===== src/rtl/mmio_pkg.sv =====
// Shared constants for the MMIO responder: address map, interrupt vectors, STATUS layout.
// Latency: n/a (constants only).
// Backpressure: n/a.
package mmio_pkg;

  localparam logic [63:0] ADDR_ART    = 64'h0000_0000_8000_0000;
  localparam logic [63:0] ADDR_STATUS = 64'h0000_0000_8000_0008;
  localparam logic [63:0] ADDR_KEY    = 64'h0000_0000_8000_0010;

  localparam logic [3:0] IRQ_NONE = 4'd0;
  localparam logic [3:0] IRQ_KEY  = 4'd1;

  // STATUS register layout
  localparam int ST_RX_NONEMPTY  = 0;
  localparam int ST_TX_FULL      = 1;
  localparam int ST_RX_OVERFLOW  = 2;
  localparam int ST_RX_COUNT_LSB = 8;
  localparam int ST_TX_COUNT_LSB = 16;
  localparam int ST_COUNT_W      = 4;

endpackage


===== src/rtl/mmio_irq_responder_if.sv =====
// Bundle of keyboard, TX byte stream, core bus and interrupt signals for the MMIO responder.
// Latency: n/a (wiring only).
// Backpressure: kbd_ready / tx_ready carry the valid-ready handshakes.
// Ports: master = core/board side, slave = responder.
interface mmio_irq_responder_if;
  logic        kbd_valid;
  logic [7:0]  kbd_data;
  logic        kbd_ready;
  logic        tx_valid;
  logic [7:0]  tx_data;
  logic        tx_ready;
  logic [63:0] bus_address;
  logic [63:0] bus_write_data;
  logic        bus_write_enable;
  logic        bus_read_enable;
  logic [63:0] bus_read_data;
  logic [3:0]  interrupt_vector;
  logic        interrupt_done;

  modport master (
    output kbd_valid, kbd_data, tx_ready, bus_address, bus_write_data,
           bus_write_enable, bus_read_enable, interrupt_done,
    input  kbd_ready, tx_valid, tx_data, bus_read_data, interrupt_vector
  );

  modport slave (
    input  kbd_valid, kbd_data, tx_ready, bus_address, bus_write_data,
           bus_write_enable, bus_read_enable, interrupt_done,
    output kbd_ready, tx_valid, tx_data, bus_read_data, interrupt_vector
  );
endinterface


===== src/rtl/sync_fifo.sv =====
// Single-clock FIFO with extra-MSB pointers; head is the oldest entry (0 when empty).
// Latency: a pushed word is visible at head one cycle after the push edge.
// Backpressure: push is ignored when full unless a pop happens on the same edge.
// Ports: clk, reset (async active-low), push/din, pop, full, empty, count, head.
module sync_fifo #(
  parameter int WIDTH = 8,
  parameter int DEPTH = 8,
  localparam int AW = $clog2(DEPTH),
  localparam int PW = AW + 1
) (
  input  logic             clk,
  input  logic             reset,
  input  logic             push,
  input  logic [WIDTH-1:0] din,
  input  logic             pop,
  output logic             full,
  output logic             empty,
  output logic [AW:0]      count,
  output logic [WIDTH-1:0] head
);

  logic [WIDTH-1:0] mem [DEPTH];
  logic [AW:0]      wr_ptr;
  logic [AW:0]      rd_ptr;
  logic             do_push;
  logic             do_pop;

  // Same slot index with differing wrap bits means the writer lapped the reader.
  assign full  = (wr_ptr[AW] != rd_ptr[AW]) && (wr_ptr[AW-1:0] == rd_ptr[AW-1:0]);
  assign empty = (wr_ptr == rd_ptr);
  assign count = wr_ptr - rd_ptr;
  assign head  = empty ? '0 : mem[rd_ptr[AW-1:0]];

  assign do_pop  = pop && !empty;
  // A pop on the same edge frees the slot, so a full FIFO can still take a push.
  assign do_push = push && (!full || do_pop);

  always_ff @(posedge clk or negedge reset) begin
    if (!reset) begin
      wr_ptr <= '0;
      rd_ptr <= '0;
    end else begin
      if (do_push) wr_ptr <= wr_ptr + PW'(1);
      if (do_pop)  rd_ptr <= rd_ptr + PW'(1);
    end
  end

  // Storage needs no reset: stale contents are unreachable once the pointers clear.
  always_ff @(posedge clk) begin
    if (do_push) mem[wr_ptr[AW-1:0]] <= din;
  end

endmodule


===== src/rtl/mmio_irq_responder.sv =====
// MMIO responder: keyboard RX FIFO with key interrupt, STATUS/KEY reads, ART writes to a TX byte stream.
// Latency: zero-wait combinational reads; interrupt_vector registered one cycle behind FIFO state.
// Backpressure: kbd_ready drops when RX is full (extra bytes set overflow); ART writes to a full TX FIFO are dropped.
// Ports: clk, reset (async active-low), io (mmio_irq_responder_if.slave: kbd, tx, bus, interrupt).
module mmio_irq_responder
  import mmio_pkg::*;
#(
  parameter int KEY_DEPTH = 8,
  parameter int TX_DEPTH  = 8,
  parameter int HOLDOFF   = 2
) (
  input  logic clk,
  input  logic reset,
  mmio_irq_responder_if.slave io
);

  localparam int RAW = $clog2(KEY_DEPTH);
  localparam int TAW = $clog2(TX_DEPTH);
  localparam int HW  = (HOLDOFF < 1) ? 1 : $clog2(HOLDOFF + 1);

  logic           rx_full, rx_empty;
  logic [RAW:0]   rx_count;
  logic [7:0]     rx_head;
  logic           tx_full, tx_empty;
  logic [TAW:0]   tx_count;
  logic [7:0]     tx_head;

  logic           sel_art, sel_status, sel_key;
  logic           key_pop, status_rd, art_push, tx_pop;
  logic           overflow_set;
  logic           rx_overflow;
  logic [HW-1:0]  holdoff;
  logic [3:0]     irq_q;
  logic [63:0]    status_word;
  logic [63:0]    read_mux;
  logic           unused_wdata;

  assign unused_wdata = ^io.bus_write_data[63:8];

  // Full 64-bit decode so aliases above bit 31 never hit a register.
  assign sel_art    = (io.bus_address == ADDR_ART);
  assign sel_status = (io.bus_address == ADDR_STATUS);
  assign sel_key    = (io.bus_address == ADDR_KEY);

  assign key_pop   = io.bus_read_enable && sel_key && !rx_empty;
  assign status_rd = io.bus_read_enable && sel_status;
  // Full is judged before any same-edge pop, so a push into a full TX FIFO is lost.
  assign art_push  = io.bus_write_enable && sel_art && !tx_full;
  assign tx_pop    = !tx_empty && io.tx_ready;
  // A same-edge KEY pop makes room, so that byte is not an overflow.
  assign overflow_set = io.kbd_valid && rx_full && !key_pop;

  sync_fifo #(.WIDTH(8), .DEPTH(KEY_DEPTH)) u_rx_fifo (
    .clk   (clk),
    .reset (reset),
    .push  (io.kbd_valid),
    .din   (io.kbd_data),
    .pop   (key_pop),
    .full  (rx_full),
    .empty (rx_empty),
    .count (rx_count),
    .head  (rx_head)
  );

  sync_fifo #(.WIDTH(8), .DEPTH(TX_DEPTH)) u_tx_fifo (
    .clk   (clk),
    .reset (reset),
    .push  (art_push),
    .din   (io.bus_write_data[7:0]),
    .pop   (tx_pop),
    .full  (tx_full),
    .empty (tx_empty),
    .count (tx_count),
    .head  (tx_head)
  );

  always_comb begin
    status_word = '0;
    status_word[ST_RX_NONEMPTY] = !rx_empty;
    status_word[ST_TX_FULL]     = tx_full;
    status_word[ST_RX_OVERFLOW] = rx_overflow;
    status_word[ST_RX_COUNT_LSB +: ST_COUNT_W] = ST_COUNT_W'(rx_count);
    status_word[ST_TX_COUNT_LSB +: ST_COUNT_W] = ST_COUNT_W'(tx_count);
  end

  always_comb begin
    read_mux = '0;
    if (io.bus_read_enable) begin
      if (sel_status)   read_mux = status_word;
      else if (sel_key) read_mux = {56'b0, rx_head};
    end
  end

  // Sticky overflow: a new overflow on the same edge as a STATUS read survives,
  // since that read reported the old value.
  always_ff @(posedge clk or negedge reset) begin
    if (!reset)            rx_overflow <= 1'b0;
    else if (overflow_set) rx_overflow <= 1'b1;
    else if (status_rd)    rx_overflow <= 1'b0;
  end

  always_ff @(posedge clk or negedge reset) begin
    if (!reset)                  holdoff <= '0;
    else if (io.interrupt_done)  holdoff <= HW'(HOLDOFF);
    else if (holdoff != '0)      holdoff <= holdoff - HW'(1);
  end

  always_ff @(posedge clk or negedge reset) begin
    if (!reset)                               irq_q <= IRQ_NONE;
    else if (!rx_empty && (holdoff == '0))    irq_q <= IRQ_KEY;
    else                                      irq_q <= IRQ_NONE;
  end

  assign io.kbd_ready        = !rx_full;
  assign io.tx_valid         = !tx_empty;
  assign io.tx_data          = tx_head;
  assign io.bus_read_data    = read_mux;
  assign io.interrupt_vector = irq_q;

endmodule


===== src/flat_wrapper.sv =====
// flat-port wrapper written by rule: the top's interface ports become plain ports
module mmio_irq_responder_flat import mmio_pkg::*;
#(
  parameter int KEY_DEPTH = 8,
  parameter int TX_DEPTH  = 8,
  parameter int HOLDOFF   = 2
)
  (clk, reset, io_kbd_valid, io_kbd_data, io_tx_ready, io_bus_address, io_bus_write_data, io_bus_write_enable, io_bus_read_enable, io_interrupt_done, io_kbd_ready, io_tx_valid, io_tx_data, io_bus_read_data, io_interrupt_vector);
  mmio_irq_responder_if io_i ();
  input  logic clk;
  input  logic reset;
  input wire logic [$bits(io_i.kbd_valid)-1:0] io_kbd_valid;
  input wire logic [$bits(io_i.kbd_data)-1:0] io_kbd_data;
  input wire logic [$bits(io_i.tx_ready)-1:0] io_tx_ready;
  input wire logic [$bits(io_i.bus_address)-1:0] io_bus_address;
  input wire logic [$bits(io_i.bus_write_data)-1:0] io_bus_write_data;
  input wire logic [$bits(io_i.bus_write_enable)-1:0] io_bus_write_enable;
  input wire logic [$bits(io_i.bus_read_enable)-1:0] io_bus_read_enable;
  input wire logic [$bits(io_i.interrupt_done)-1:0] io_interrupt_done;
  output wire logic [$bits(io_i.kbd_ready)-1:0] io_kbd_ready;
  output wire logic [$bits(io_i.tx_valid)-1:0] io_tx_valid;
  output wire logic [$bits(io_i.tx_data)-1:0] io_tx_data;
  output wire logic [$bits(io_i.bus_read_data)-1:0] io_bus_read_data;
  output wire logic [$bits(io_i.interrupt_vector)-1:0] io_interrupt_vector;
  assign io_i.kbd_valid = io_kbd_valid;
  assign io_i.kbd_data = io_kbd_data;
  assign io_i.tx_ready = io_tx_ready;
  assign io_i.bus_address = io_bus_address;
  assign io_i.bus_write_data = io_bus_write_data;
  assign io_i.bus_write_enable = io_bus_write_enable;
  assign io_i.bus_read_enable = io_bus_read_enable;
  assign io_i.interrupt_done = io_interrupt_done;
  assign io_kbd_ready = io_i.kbd_ready;
  assign io_tx_valid = io_i.tx_valid;
  assign io_tx_data = io_i.tx_data;
  assign io_bus_read_data = io_i.bus_read_data;
  assign io_interrupt_vector = io_i.interrupt_vector;
  mmio_irq_responder #(.KEY_DEPTH(KEY_DEPTH), .TX_DEPTH(TX_DEPTH), .HOLDOFF(HOLDOFF)) u_core (.clk(clk), .reset(reset), .io(io_i));
endmodule

===== config.mk =====
export PLATFORM = ihp-sg13g2
export DESIGN_NAME = mmio_irq_responder_flat
export DESIGN_NICKNAME = d
export VERILOG_FILES = /design/src/rtl/mmio_pkg.sv /design/src/rtl/mmio_irq_responder_if.sv /design/src/rtl/sync_fifo.sv /design/src/rtl/mmio_irq_responder.sv /design/src/flat_wrapper.sv
export SDC_FILE = /design/constraint.sdc
export NUM_CORES = 1
export LEC_CHECK = 0
export ABC_CLOCK_PERIOD_IN_PS = 2300
export BUFFER_PORTS_ARGS = -buffer_cell sg13g2_buf_2
export CAP_MARGIN = 15
export CORE_AREA = 18 18 202 278
export CTS_BUF_LIST = sg13g2_buf_8
export DETAILED_ROUTE_END_ITERATION = 10
export DIE_AREA = 0 0 220 296
export PLACE_DENSITY = 0.58
export REMOVE_ABC_BUFFERS = 1
export SLEW_MARGIN = 15
export SYNTH_ARGS = -nofsm -noshare
export SYNTH_HDL_FRONTEND = slang
export SYNTH_SLANG_ARGS = --single-unit

===== constraint.sdc =====
create_clock -name clk -period 2.3 [get_ports clk]
set_input_delay 0.46 -clock clk [delete_from_list [all_inputs] [get_ports clk]]
set_output_delay 0.46 -clock clk [all_outputs]
set_load 0.01 [all_outputs]

After elaboration in Yosys (flattened, before gate mapping)
Memories as Yosys holds them, arrays and structs flattened.
Cells that the tools add are included.
- register bits after elaboration: 23
- bits in writable memories: 128
- input port bits: 143
- output and inout bits: 78
- logic and storage cells: 65
- memories: 2
- memory list (memory ; depth ; bits a word ; rd ports ; clocked after memory_dff ; write ports ; line ; source):
    u_core.u_rx_fifo.mem ; 8 ; 8 ; 1 ; 0 ; 1 ; sync_fifo.sv:22 ; logic [WIDTH-1:0] mem [DEPTH];
    u_core.u_tx_fifo.mem ; 8 ; 8 ; 1 ; 0 ; 1 ; sync_fifo.sv:22 ;
- add/sub/neg operators: 7
- equality and inequality tests: 9
- muxes and demuxes: 14
- reductions and logical operators: 26
- operators with widths (cell ; count):
    64-bit by 32-bit == test with 1-bit output, second input constant ; 3
    64-bit 2-to-1 mux ; 2
    8-bit 2-to-1 mux ; 3
    4-bit by 1-bit adder with 4-bit output, second input constant ; 4
    1-bit logical AND ; 15
    4-bit == test ; 2
    4-bit subtractor ; 2
    1-bit 2-to-1 mux ; 7
    3-bit == test ; 2
    2-bit nonzero test ; 3
    1-bit logical NOT ; 5
    2-bit 2-to-1 mux ; 2
    2-bit logical NOT ; 1
    1-bit logical OR ; 2
    1-bit != test ; 2
    2-bit by 1-bit subtractor with 2-bit output, second input constant ; 1

Depth between registers and ports, before layout
Gate-level depths: netlist of run 1.
- depth after elaboration: 8
- gate-level depth with buffers: 9

Cells and area by module
From an unflattened synthesis of run 1, not the netlist that was laid out.
- cell total of the unflattened synthesis: 630
- area, all modules: 14096.0 um2
- modules (own cells, without submodules) (module ; times used ; cells an instance ; area each (um2)):
    sync_fifo (u_core.u_tx_fifo) ; 1 ; 255 ; 6408.4
    sync_fifo (u_core.u_rx_fifo) ; 1 ; 254 ; 6397.6
    mmio_irq_responder ; 1 ; 121 ; 1290.0

Worst setup path before layout of run 1
Ideal clock, no wire load.
- path type: in2out
- start point: input io_bus_address[6]
- end point: output io_bus_read_data[0]
- data arrival time: 1.388 ns
- required time: 1.840 ns
- slack: 0.452 ns
- cell stages on the path: 6
- path through: nor4_1 -> nand4_1 -> nor3_2 -> nand4_1 -> buf_1 -> o21ai_1
- cells in the longest elaborated chain, start to end: 4
- RTL lines (element ; line ; source):
    start, declared ; flat_wrapper.sv:15 ; input wire logic [$bits(io_i.bus_address)-1:0] io_bus_address;
    64-bit by 32-bit == test with 1-bit output ; mmio_irq_responder.sv:43 ; assign sel_key = (io.bus_address == ADDR_KEY);
    8-bit 2-to-1 mux ; mmio_irq_responder.sv:90 ; else if (sel_key) read_mux = {56'b0, rx_head};
    64-bit 2-to-1 mux (*) ; mmio_irq_responder.sv:89 ; if (sel_status) read_mux = status_word;
    64-bit 2-to-1 mux (*) ; mmio_irq_responder.sv:88 ; if (io.bus_read_enable) begin
    end, declared ; flat_wrapper.sv:23 ; output wire logic [$bits(io_i.bus_read_data)-1:0] io_bus_read_data;
Mark *: on every way between the ends. The rest lies on a longest branch, timed or not.

Final worst setup path of run 1
- start point: input io_bus_address[11]
- end point: output io_bus_read_data[17]
- cells in the longest elaborated chain, start to end: 3
- RTL lines (element ; line ; source):
    64-bit by 32-bit == test with 1-bit output ; mmio_irq_responder.sv:42 ; assign sel_status = (io.bus_address == ADDR_STATUS);
    64-bit 2-to-1 mux ; mmio_irq_responder.sv:89 ;
    64-bit 2-to-1 mux ; mmio_irq_responder.sv:88 ;
No other way between the ends.

==> results of run 1 <==
cell usage in the layout, fill, tap and decap left out, types with 11 or more instances in the layout:
| cell | Yosys | layout |
|---|---|---|
| dfrbpq_1 | 148 | 148 |
| mux2_1 | 130 | 130 |
| tiehi | 1 | 128 |
| buf_2 | 6 | 122 |
| buf_8 | 7 | 58 |
| tielo | 1 | 51 |
| mux4_1 | 32 | 32 |
| buf_1 | 78 | 29 |
| nor4_1 | 26 | 25 |
| inv_1 | 13 | 25 |
| nand2_1 | 23 | 23 |
| nor2_1 | 22 | 22 |
| a21oi_1 | 18 | 18 |
| xor2_1 | 16 | 16 |
| xnor2_1 | 15 | 15 |
| nand4_1 | 12 | 12 |
| nand3_1 | 11 | 11 |
report_power, final:
part / internal [mW] / total [mW] / switching [mW]
Sequential: 4.37 / 4.62 / 0.257
Combinational: 0.994 / 1.57 / 0.576
Clock: 1.57 / 2.40 / 0.824
Total: 6.93 / 8.59 / 1.66
synthesized netlist by cell type (all sizes together), types with 13 or more instances:
cell / n / share of area, %
nor2: 22 / 1.1
nor3: 17 / 1.5
inv: 13 / 0.50
nand2: 23 / 1.2
xnor2: 15 / 1.6
mux2: 130 / 17
dfrbpq: 148 / 52
buf: 106 / 7.2
xor2: 16 / 1.7
mux4: 32 / 8.7
nor4: 32 / 2.9
a21oi: 18 / 1.2
cells by family after synthesis:
group                     count (synthesis)
xor gates and xnor gates                 31
DFF                                     148
AOI/OAI and AO/OA                        26
and+or+nand+nor                         142
other                                     2
buffers and inverters                   119
muxes                                   162
metal layers:
metal	share of wire (%)	global-route usage [%]	up-vias
Metal5	0.026	0	-
Metal4	1.7	0	2
Metal3	41	8.47	77
Metal2	57	14.5	2297
Metal1	-	-	2768
path summary, 6_finish.rpt:
check / slack, ns / depth (start not counted) / start / to
setup / recovery: 0.14 / 9 / io_bus_address[11] / io_bus_read_data[17]
hold / removal: 0.26 / 1 / u_core.holdoff[1]$_DFFE_PN0P_ / u_core.io.interrupt_vector[0]$_DFF_PN0_
setup reg to reg: 0.58 / 7 / u_core.u_rx_fifo.rd_ptr[1]$_DFFE_PN0P_ / u_core.u_rx_fifo.mem[7][0]$_DFFE_PP_
hold reg to reg: 0.26 / 1 / u_core.holdoff[1]$_DFFE_PN0P_ / u_core.io.interrupt_vector[0]$_DFF_PN0_
max in group asynchronous: 1.62 / 2 / reset / u_core.u_tx_fifo.rd_ptr[0]$_DFFE_PN0P_
min in group asynchronous: 0.37 / 1 / reset / u_core.u_rx_fifo.wr_ptr[3]$_DFFE_PN0P_
sequential cells by signal, indices dropped and copies added, names as in the netlist:
signal and cells:
u_core.u_rx_fifo.mem 64, u_core.u_tx_fifo.mem 64, u_core.u_rx_fifo.rd_ptr 4, u_core.u_rx_fifo.wr_ptr 4, u_core.u_tx_fifo.rd_ptr 4, u_core.u_tx_fifo.wr_ptr 4
u_core.holdoff 2, u_core.io.interrupt_vector 1, u_core.rx_overflow 1
critical path, cell delays in order:
cell	delay, ns
buf_2	0.06
nor4_1	0.19
nand4_1	0.19
nor3_2	0.20
nand4_1	0.15
buf_4	0.12
buf_1	0.09
nor2_1	0.12
buf_2	0.12
area by class of cell:
type                            instances  area [um^2]  area share, %
Timing Repair Buffer                  168         1680           9.73
Multi-Input combinational cell        361         5700           33.1
Sequential cell                       148         7250           42.1
Clock inverter                         12         65.3          0.379
Tie cell                              179         1300           7.54
Inverter                               13         70.8          0.411
Clock buffer                           49         1160           6.71
what timing repair did:
| item | CTS | global route |
|---|---|---|
| resized for setup | 0 | 2 |
| setup endpoints to repair | 0 | 8 |
| setup buffers | 0 | 2 |
stage by stage:
step,setup WS (ns),hold slack (ns)
3_3_place_gp,0.0691,0.255
4_1_cts,0.0771,0.265
5_1_grt,-0.0332,0.277
3_5_place_dp,0.101,0.264
2_1_floorplan,-0.0312,0.245
6_report,0.140,0.265
==> flow_metrics.py, run 1 <==
metrics = {
    "outcome": {
        "status": "finished with violations",
        "violations": "fanout limit",
    },
    "clock_network": {
        "path_clk_slew_ns": 0.02,
        "root_buffer": "buf_8",
        "cts_sinks": 148,
        "cts_max_path_buffers": 3,
        "worstSkewPairLatency_ns": 0.30,
        "cts_made_buffers": 49,
        "htreeDepth": 5,
        "cts_hold_buf": 0,
        "cts_tree": "done",
    },
    "grt": {
        "grt_pass1_wl_mm": 41.1,
        "grt_usage_pct": 5.60,
        "overflow": 0,
        "grt_max_degree": 17,
        "antenna_found_initial": 0,
        "grt_pass1_vias": 5609,
    },
    "critical_path": {
        "cp.arrival_ns": 1.70,
        "critical_path_class": "input pin to primary output",
        "timing.critical_path.from_type": "input pin",
        "worstSetupEndpointType": "primary output",
        "required_ns": 1.84,
        "cp_max_fo": 6,
    },
    "yosys": {
        "syn_avg_cell_area_um2": 22.3,
        "netlist-cell-type-count": 31,
        "synth_compound_area_share_pct": 1.75,
        "syn_area_um2": 14000,
        "synthFlopType": "dfrbpq_1",
        "synthCells": 630,
        "synth_comb_area_leader": "multiplexers",
        "yosys_warnings": 1,
        "synth-xor-area-share_pct": 3.21,
        "yosysSeqAreaShare_pct": 51.7,
        "synth_mux_area_share_pct": 25.5,
        "synth_seq_cells": 148,
        "synthSimpleGateAreaFrac_pct": 10.1,
    },
    "floorplan": {
        "die_w_um": 220,
        "pin_count": 221,
        "n_tap_cell": 0,
        "dieArea_um2": 65100,
        "start_util_pct": 29.8,
        "core_um2": 47100,
        "die_h_um": 296,
        "core.rowCount": 68,
    },
    "route": {
        "metal4_wirelength_um": 478,
        "firstDrtPassIters": 4,
        "wirelength_mm": 27.4,
        "metal2_length_mm": 15.6,
        "drt-initial-drc-count": 203,
        "wire_per_inst_um": 29.5,
        "drc": 0,
        "ant_nets": 0,
        "num_vias": 5144,
        "post_drt_via_cell_ratio": 5.53,
        "wl_metal3_mm": 11.3,
    },
    "sta": {
        "period_share_pct": 93.9,
        "setup_viol": 0,
        "slew_violations": 0,
        "tns_ns": 0,
        "fmax_mhz": 463,
        "slew_headroom_pct": 85.2,
        "drv_fanout": 1,
        "worst_slew_pin_slew_ns": 0.371,
        "rsz0062_at_grt": "yes",
        "hold_viol_final": 0,
        "fin_worst_skew_ns": 0.00538,
        "period_minus_slack_ns": 2.16,
    },
    "final_layout": {
        "nets": 1063,
        "syn_to_final_growth_pct": 22.7,
        "utilization_pct": 36.5,
        "antenna_cells": 0,
        "fin_area_um2": 17200,
        "drive_gt1_share_pct": 21.8,
        "nFillCells": 2928,
        "stdcell_count": 930,
    },
    "worst_hold_path": {
        "hp-class": "register to register",
    },
    "power_and_ir_drop": {
        "leakage_nw": 1970,
        "power.density_nw_per_um2": 499,
        "totalPowerFinal_mw": 8.59,
        "vdd_drop_max_v": 0.00503,
    },
    "placement": {
        "dpl.hpwl_mm": 21.4,
        "dp_cells": 867,
        "post_dp_cell_area_um2": 16000,
        "routabilityCongestion": 0.486,
        "io_buffers": 113,
    },
    "run": {
        "max_cap_violations": 0,
    },
}
(Power assumes the default switching activity.)
==> run 2: changes to the inputs <==
--- a/config.mk
+++ b/config.mk
@@ -6,7 +6,7 @@
 export NUM_CORES = 1
 export LEC_CHECK = 0
 export ABC_CLOCK_PERIOD_IN_PS = 2300
-export BUFFER_PORTS_ARGS = -buffer_cell sg13g2_buf_2
+export BUFFER_PORTS_ARGS = -buffer_cell sg13g2_buf_1
 export CAP_MARGIN = 15
 export CORE_AREA = 18 18 202 278
 export CTS_BUF_LIST = sg13g2_buf_8
==> run 2 against run 1 <==
The flow still finishes with violations (fanout limit). Utilization is 0.44 points lower. Power down 0.37%. Largest power group unchanged. First-iteration DRC count increased by 11%. Via count fell by 0.84%. Hold slack improved by 0.0042 ns. Clock power is essentially flat. Combinational power hardly changed. Setup slack worse by 0.038 ns. Global-route usage barely moved. Cell area decreased by 1.2%. Largest cell class unchanged. Critical endpoint is now io_bus_read_data[2].
==> flow_metrics.py, run 2 (same netlist as run 1, synthesis figures left out) <==
metrics = {
    "outcome": {
        "status": "finished with violations",
        "violations": "fanout limit",
    },
    "sta": {
        "fin_worst_skew_ns": 0.00566,
        "fmax_mhz": 455,
        "period_minus_slack_ns": 2.20,
        "worst_slew_pin_slew_ns": 0.427,
        "rsz0062_at_grt": "no",
        "drv_fanout": 1,
        "period_share_pct": 95.6,
        "slew_headroom_pct": 83.0,
        "hold_viol_final": 0,
        "setup_viol": 0,
        "slew_violations": 0,
    },
    "floorplan": {
        "start_util_pct": 29.8,
        "n_tap_cell": 0,
        "die_h_um": 296,
        "core.rowCount": 68,
        "die_w_um": 220,
        "pin_count": 221,
        "core_um2": 47100,
        "dieArea_um2": 65100,
    },
    "worst_hold_path": {
        "hp-class": "register to register",
        "hold_start": "u_core.holdoff[1]$_DFFE_PN0P_",
    },
    "final_layout": {
        "drive_gt1_share_pct": 9.77,
        "layout_commonest_cell": "dfrbpq_1",
        "nets": 1064,
        "multi_input_area_um2": 5720,
        "antenna_cells": 0,
        "utilization_pct": 36.1,
        "seqCellArea_um2": 7250,
        "layout_common_cells": "dfrbpq_1 (148), buf_1 (143), mux2_1 (130)",
        "syn_to_final_growth_pct": 21.2,
        "nFillCells": 2939,
        "fin_area_um2": 17000,
    },
    "route": {
        "ant_nets": 0,
        "wl_metal3_mm": 11.4,
        "drt-initial-drc-count": 226,
        "metal4_wirelength_um": 407,
        "wire_per_inst_um": 29.3,
        "num_vias": 5101,
        "drc": 0,
        "metal2_length_mm": 15.4,
        "wirelength_mm": 27.2,
        "post_drt_via_cell_ratio": 5.48,
        "firstDrtPassIters": 4,
    },
    "critical_path": {
        "rrSetupSlack_ns": 0.51,
        "rr_startpoint": "u_core.u_rx_fifo.wr_ptr[1]$_DFFE_PN0P_",
        "startpoint": "io_bus_address[61]",
        "cp.arrival_ns": 1.74,
        "timing.rr.end": "u_core.u_rx_fifo.mem[2][4]$_DFFE_PP_",
        "critPathCapture": "io_bus_read_data[2]",
        "reg2regPathDepth": 8,
        "worstSetupEndpointType": "primary output",
        "cp_max_fo": 7,
        "required_ns": 1.84,
        "timing.critical_path.from_type": "input pin",
        "critical_path_class": "input pin to primary output",
    },
    "grt": {
        "grt_max_degree": 17,
        "grt_pass1_wl_mm": 40.5,
        "antenna_found_initial": 0,
        "grt_pass1_vias": 5590,
        "grt_usage_pct": 5.58,
        "overflow": 0,
    },
    "placement": {
        "dpl.hpwl_mm": 21.4,
        "post_dp_cell_area_um2": 15800,
        "routabilityCongestion": 0.490,
        "io_buffers": 113,
    },
    "clock_network": {
        "worstSkewPairLatency_ns": 0.30,
        "root_buffer": "buf_8",
        "cts_max_path_buffers": 3,
        "cts_sinks": 148,
        "htreeDepth": 5,
        "path_clk_slew_ns": 0.03,
        "cts_tree": "done",
        "cts_made_buffers": 49,
    },
    "power_and_ir_drop": {
        "vdd_drop_max_v": 0.00619,
        "power.density_nw_per_um2": 503,
        "leakage_nw": 1970,
    },
    "run": {
        "max_cap_violations": 0,
    },
}
## run 2: power by group
part	switching (mW)	internal (mW)	total (mW)
registers	0.256	4.37	4.62
clock network	0.812	1.57	2.39
logic	0.577	0.974	1.55
total	1.64	6.91	8.56
## run 2: final cells by class
class,instances,share of cell area (%)
timing repair buffer,169,8.56
clock buffer,49,6.79
sequential,148,42.6
clock inverter,12,0.384
tie,179,7.64
multi-input combinational,361,33.6
inverter,13,0.416
## run 2: timing repair
action	CTS	global route
hold buffers	0	0
setup buffers	0	0
resized for setup	0	2
endpoints found under the setup margin	0	9
## run 2: worst min path at each step
stage / to / slack [ns] / cells after the start
2_1_floorplan: u_core.holdoff[0]$_DFFE_PN0P_ / 0.25 / 1
3_3_place_gp: u_core.holdoff[0]$_DFFE_PN0P_ / 0.26 / 1
3_5_place_dp: u_core.io.interrupt_vector[0]$_DFF_PN0_ / 0.26 / 1
4_1_cts: u_core.io.interrupt_vector[0]$_DFF_PN0_ / 0.27 / 1
5_1_grt: u_core.io.interrupt_vector[0]$_DFF_PN0_ / 0.29 / 1
6_report: u_core.io.interrupt_vector[0]$_DFF_PN0_ / 0.27 / 1
## run 2: per-layer routing
layer,track usage [%],up-vias,part of all wire (%)
Metal1,-,2761,-
Metal2,14.3,2274,57
Metal3,8.48,66,42
Metal4,0.0794,0,1.5
Metal5,0,-,0
## run 2: critical path, stage by stage
cell	delay (ns)
buf_1	0.07
nor4_1	0.21
nand4_1	0.19
nor3_2	0.19
nand4_1	0.16
buf_4	0.13
buf_4	0.08
o21ai_1	0.11
buf_1	0.14
## run 2: per-stage QoR
stage | std cells | setup slack [ns] | hold slack [ns] | power (mW) | TNS [ns]
2_1_floorplan | 701 | -0.0312 | 0.245 | 5.82 | -0.498
3_3_place_gp | 870 | 0.0663 | 0.255 | 6.18 | 0
3_5_place_dp | 870 | 0.0529 | 0.264 | 6.21 | 0
4_1_cts | 931 | 0.0530 | 0.271 | 8.62 | 0
5_1_grt | 931 | 0.000655 | 0.286 | 8.91 | 0
6_report | 931 | 0.102 | 0.269 | 8.56 | 0
==> run 3: changes to the inputs <==
==> constraint.sdc (replaced) <==
create_clock -name clk -period 2.3 [get_ports clk]
set_input_delay 0.46 -clock clk [delete_from_list [all_inputs] [get_ports clk]]
set_output_delay 0.46 -clock clk [all_outputs]
set_load 0.05 [all_outputs]
==> run 3 against run 2 <==
The flow still finishes with violations (fanout limit). Global-route usage is essentially flat. Utilization grew 0.49 points. Combinational power grew 6%. Cell count shrank 0.43%. Non-clock buffer count shrank 4. Critical path depth grew 1. Via count shrank 1.4%. Flip-flop and latch count is the same. Hold slack lost 0.0089 ns. Critical path type unchanged. Critical endpoint is now io_bus_read_data[1].
==> flow_metrics.py, run 3 (same netlist as run 1, synthesis figures left out) <==
metrics = {
    "clock_network": {
        "cts_made_buffers": 49,
        "cts_tree": "done",
        "path_clk_slew_ns": 0.03,
        "worstSkewPairLatency_ns": 0.30,
        "cts_max_path_buffers": 3,
        "cts_sinks": 148,
        "root_buffer": "buf_8",
        "htreeDepth": 5,
    },
    "sta": {
        "slew_violations": 0,
        "hold_viol_final": 0,
        "worst_slew_pin_slew_ns": 0.430,
        "fin_worst_skew_ns": 0.00389,
        "drv_fanout": 1,
        "fmax_mhz": 459,
        "period_share_pct": 94.7,
        "slew_headroom_pct": 82.9,
        "setup_viol": 0,
        "period_minus_slack_ns": 2.18,
        "tns_ns": 0,
    },
    "placement": {
        "dpl.hpwl_mm": 21.1,
        "io_buffers": 113,
        "dp_cells": 865,
        "routabilityCongestion": 0.488,
    },
    "floorplan": {
        "pin_count": 221,
        "core_um2": 47100,
        "die_h_um": 296,
        "die_w_um": 220,
        "core.rowCount": 68,
        "dieArea_um2": 65100,
        "n_tap_cell": 0,
        "start_util_pct": 29.8,
    },
    "run": {
        "max_cap_violations": 0,
    },
    "route": {
        "post_drt_via_cell_ratio": 5.43,
        "metal2_length_mm": 15.6,
        "ant_nets": 0,
        "wl_metal3_mm": 11.1,
        "drc": 0,
        "metal4_wirelength_um": 291,
        "wirelength_mm": 27.0,
        "wire_per_inst_um": 29.2,
        "drt-initial-drc-count": 215,
        "firstDrtPassIters": 4,
        "num_vias": 5032,
    },
    "final_layout": {
        "nFillCells": 2947,
        "stdcell_count": 927,
        "layout_commonest_cell": "dfrbpq_1",
        "layout_common_cells": "dfrbpq_1 (148), mux2_1 (130), tiehi (128)",
        "drive_gt1_share_pct": 11.8,
        "nets": 1060,
        "antenna_cells": 0,
        "syn_to_final_growth_pct": 22.9,
    },
    "critical_path": {
        "critPathMostFrequentCell": "buf_1",
        "rr_startpoint": "u_core.u_rx_fifo.rd_ptr[1]$_DFFE_PN0P_",
        "cp.arrival_ns": 1.72,
        "required_ns": 1.84,
        "timing.critical_path.from_type": "input pin",
        "worstSetupEndpointType": "primary output",
        "critPathMaxStageDelay_ns": 0.20,
        "cp_max_fo": 4,
        "crit_chain": "buf_1, nor4_2, buf_1, nand4_1, nor2_2, buf_1, nand3_1, buf_4, o21ai_1, buf_8",
        "critical_path_class": "input pin to primary output",
        "startpoint": "io_bus_address[53]",
        "slowest_stage": "o21ai_1",
    },
    "grt": {
        "grt_max_degree": 17,
        "antenna_found_initial": 0,
        "grt_pass1_vias": 5611,
        "overflow": 0,
        "grt_usage_pct": 5.56,
        "grt_pass1_wl_mm": 40.6,
    },
    "power_and_ir_drop": {
        "vdd_drop_max_v": 0.00567,
        "leakage_nw": 1970,
        "power.density_nw_per_um2": 501,
        "totalPowerFinal_mw": 8.65,
    },
    "outcome": {
        "violations": "fanout limit",
        "status": "finished with violations",
    },
    "worst_hold_path": {
        "hp-class": "register to register",
        "hold_start": "u_core.holdoff[1]$_DFFE_PN0P_",
    },
}
-- run 3: cell types whose count changed in the layout (fill, tap and decap cells not counted) --
cell    delta
buf_1     -20
buf_8     +15
nor2_1     -2
nor2_2     +2
buf_4      +1
-- run 3: layer usage --
metal	GRT usage, %	share of wire (%)
Metal2	14.2	58
Metal3	8.48	41
Metal4	0.0794	1.1
Metal5	0	0.022
-- run 3: layout make-up --
cell class	instances	area, um^2	area share (%)
clock buffers	49	1160	6.70
clock inverters	12	65.3	0.379
inverters	13	70.8	0.410
multi-input cells	361	5720	33.2
flip-flops and latches	148	7250	42.0
tie cells	179	1300	7.53
repair buffers	165	1680	9.74
-- run 3: per-stage QoR --
| stage | util [%] | setup slack [ns] | hold slack (ns) | instance area (um^2) |
|---|---|---|---|---|
| 3_3_place_gp | 33.9 | 0.00773 | 0.256 | 16000 |
| 6_report | 36.6 | 0.121 | 0.260 | 17200 |
| 2_1_floorplan | - | -0.0312 | 0.245 | 14300 |
| 5_1_grt | 36.6 | -0.0309 | 0.264 | 17200 |
| 4_1_cts | 36.5 | 0.00958 | 0.261 | 17200 |
| 3_5_place_dp | 33.9 | 0.0204 | 0.257 | 16000 |
-- run 3: power breakdown --
group | internal [mW] | switching (mW)
Sequential | 4.37 | 0.256
Clock | 1.57 | 0.812
Combinational | 0.979 | 0.658
Total | 6.92 | 1.73
-- run 3: what timing repair did --
item | CTS | global route
resized for setup | 0 | 7
hold buffers | 0 | 0
endpoints found under the setup margin | 0 | 13
setup buffers | 0 | 1
-- run 3: worst max-delay path, delay by kind of cell --
kind / cells / cell delay [ns]
buffers and inverters: 5 / 0.56
AOI/OAI and AO/OA: 1 / 0.20
and+or+nand+nor: 4 / 0.49
-- run 3: path summary, 6_finish.rpt --
check	endpoint	slack, ns	depth (start not counted)
max reg2reg	u_core.u_rx_fifo.mem[4][1]$_DFFE_PP_	0.53	8
min in group asynchronous	u_core.u_rx_fifo.wr_ptr[3]$_DFFE_PN0P_	0.43	1
max	io_bus_read_data[1]	0.12	10
min	u_core.io.interrupt_vector[0]$_DFF_PN0_	0.26	1
min reg2reg	u_core.io.interrupt_vector[0]$_DFF_PN0_	0.26	1
max in group asynchronous	u_core.u_tx_fifo.rd_ptr[1]$_DFFE_PN0P_	1.55	2
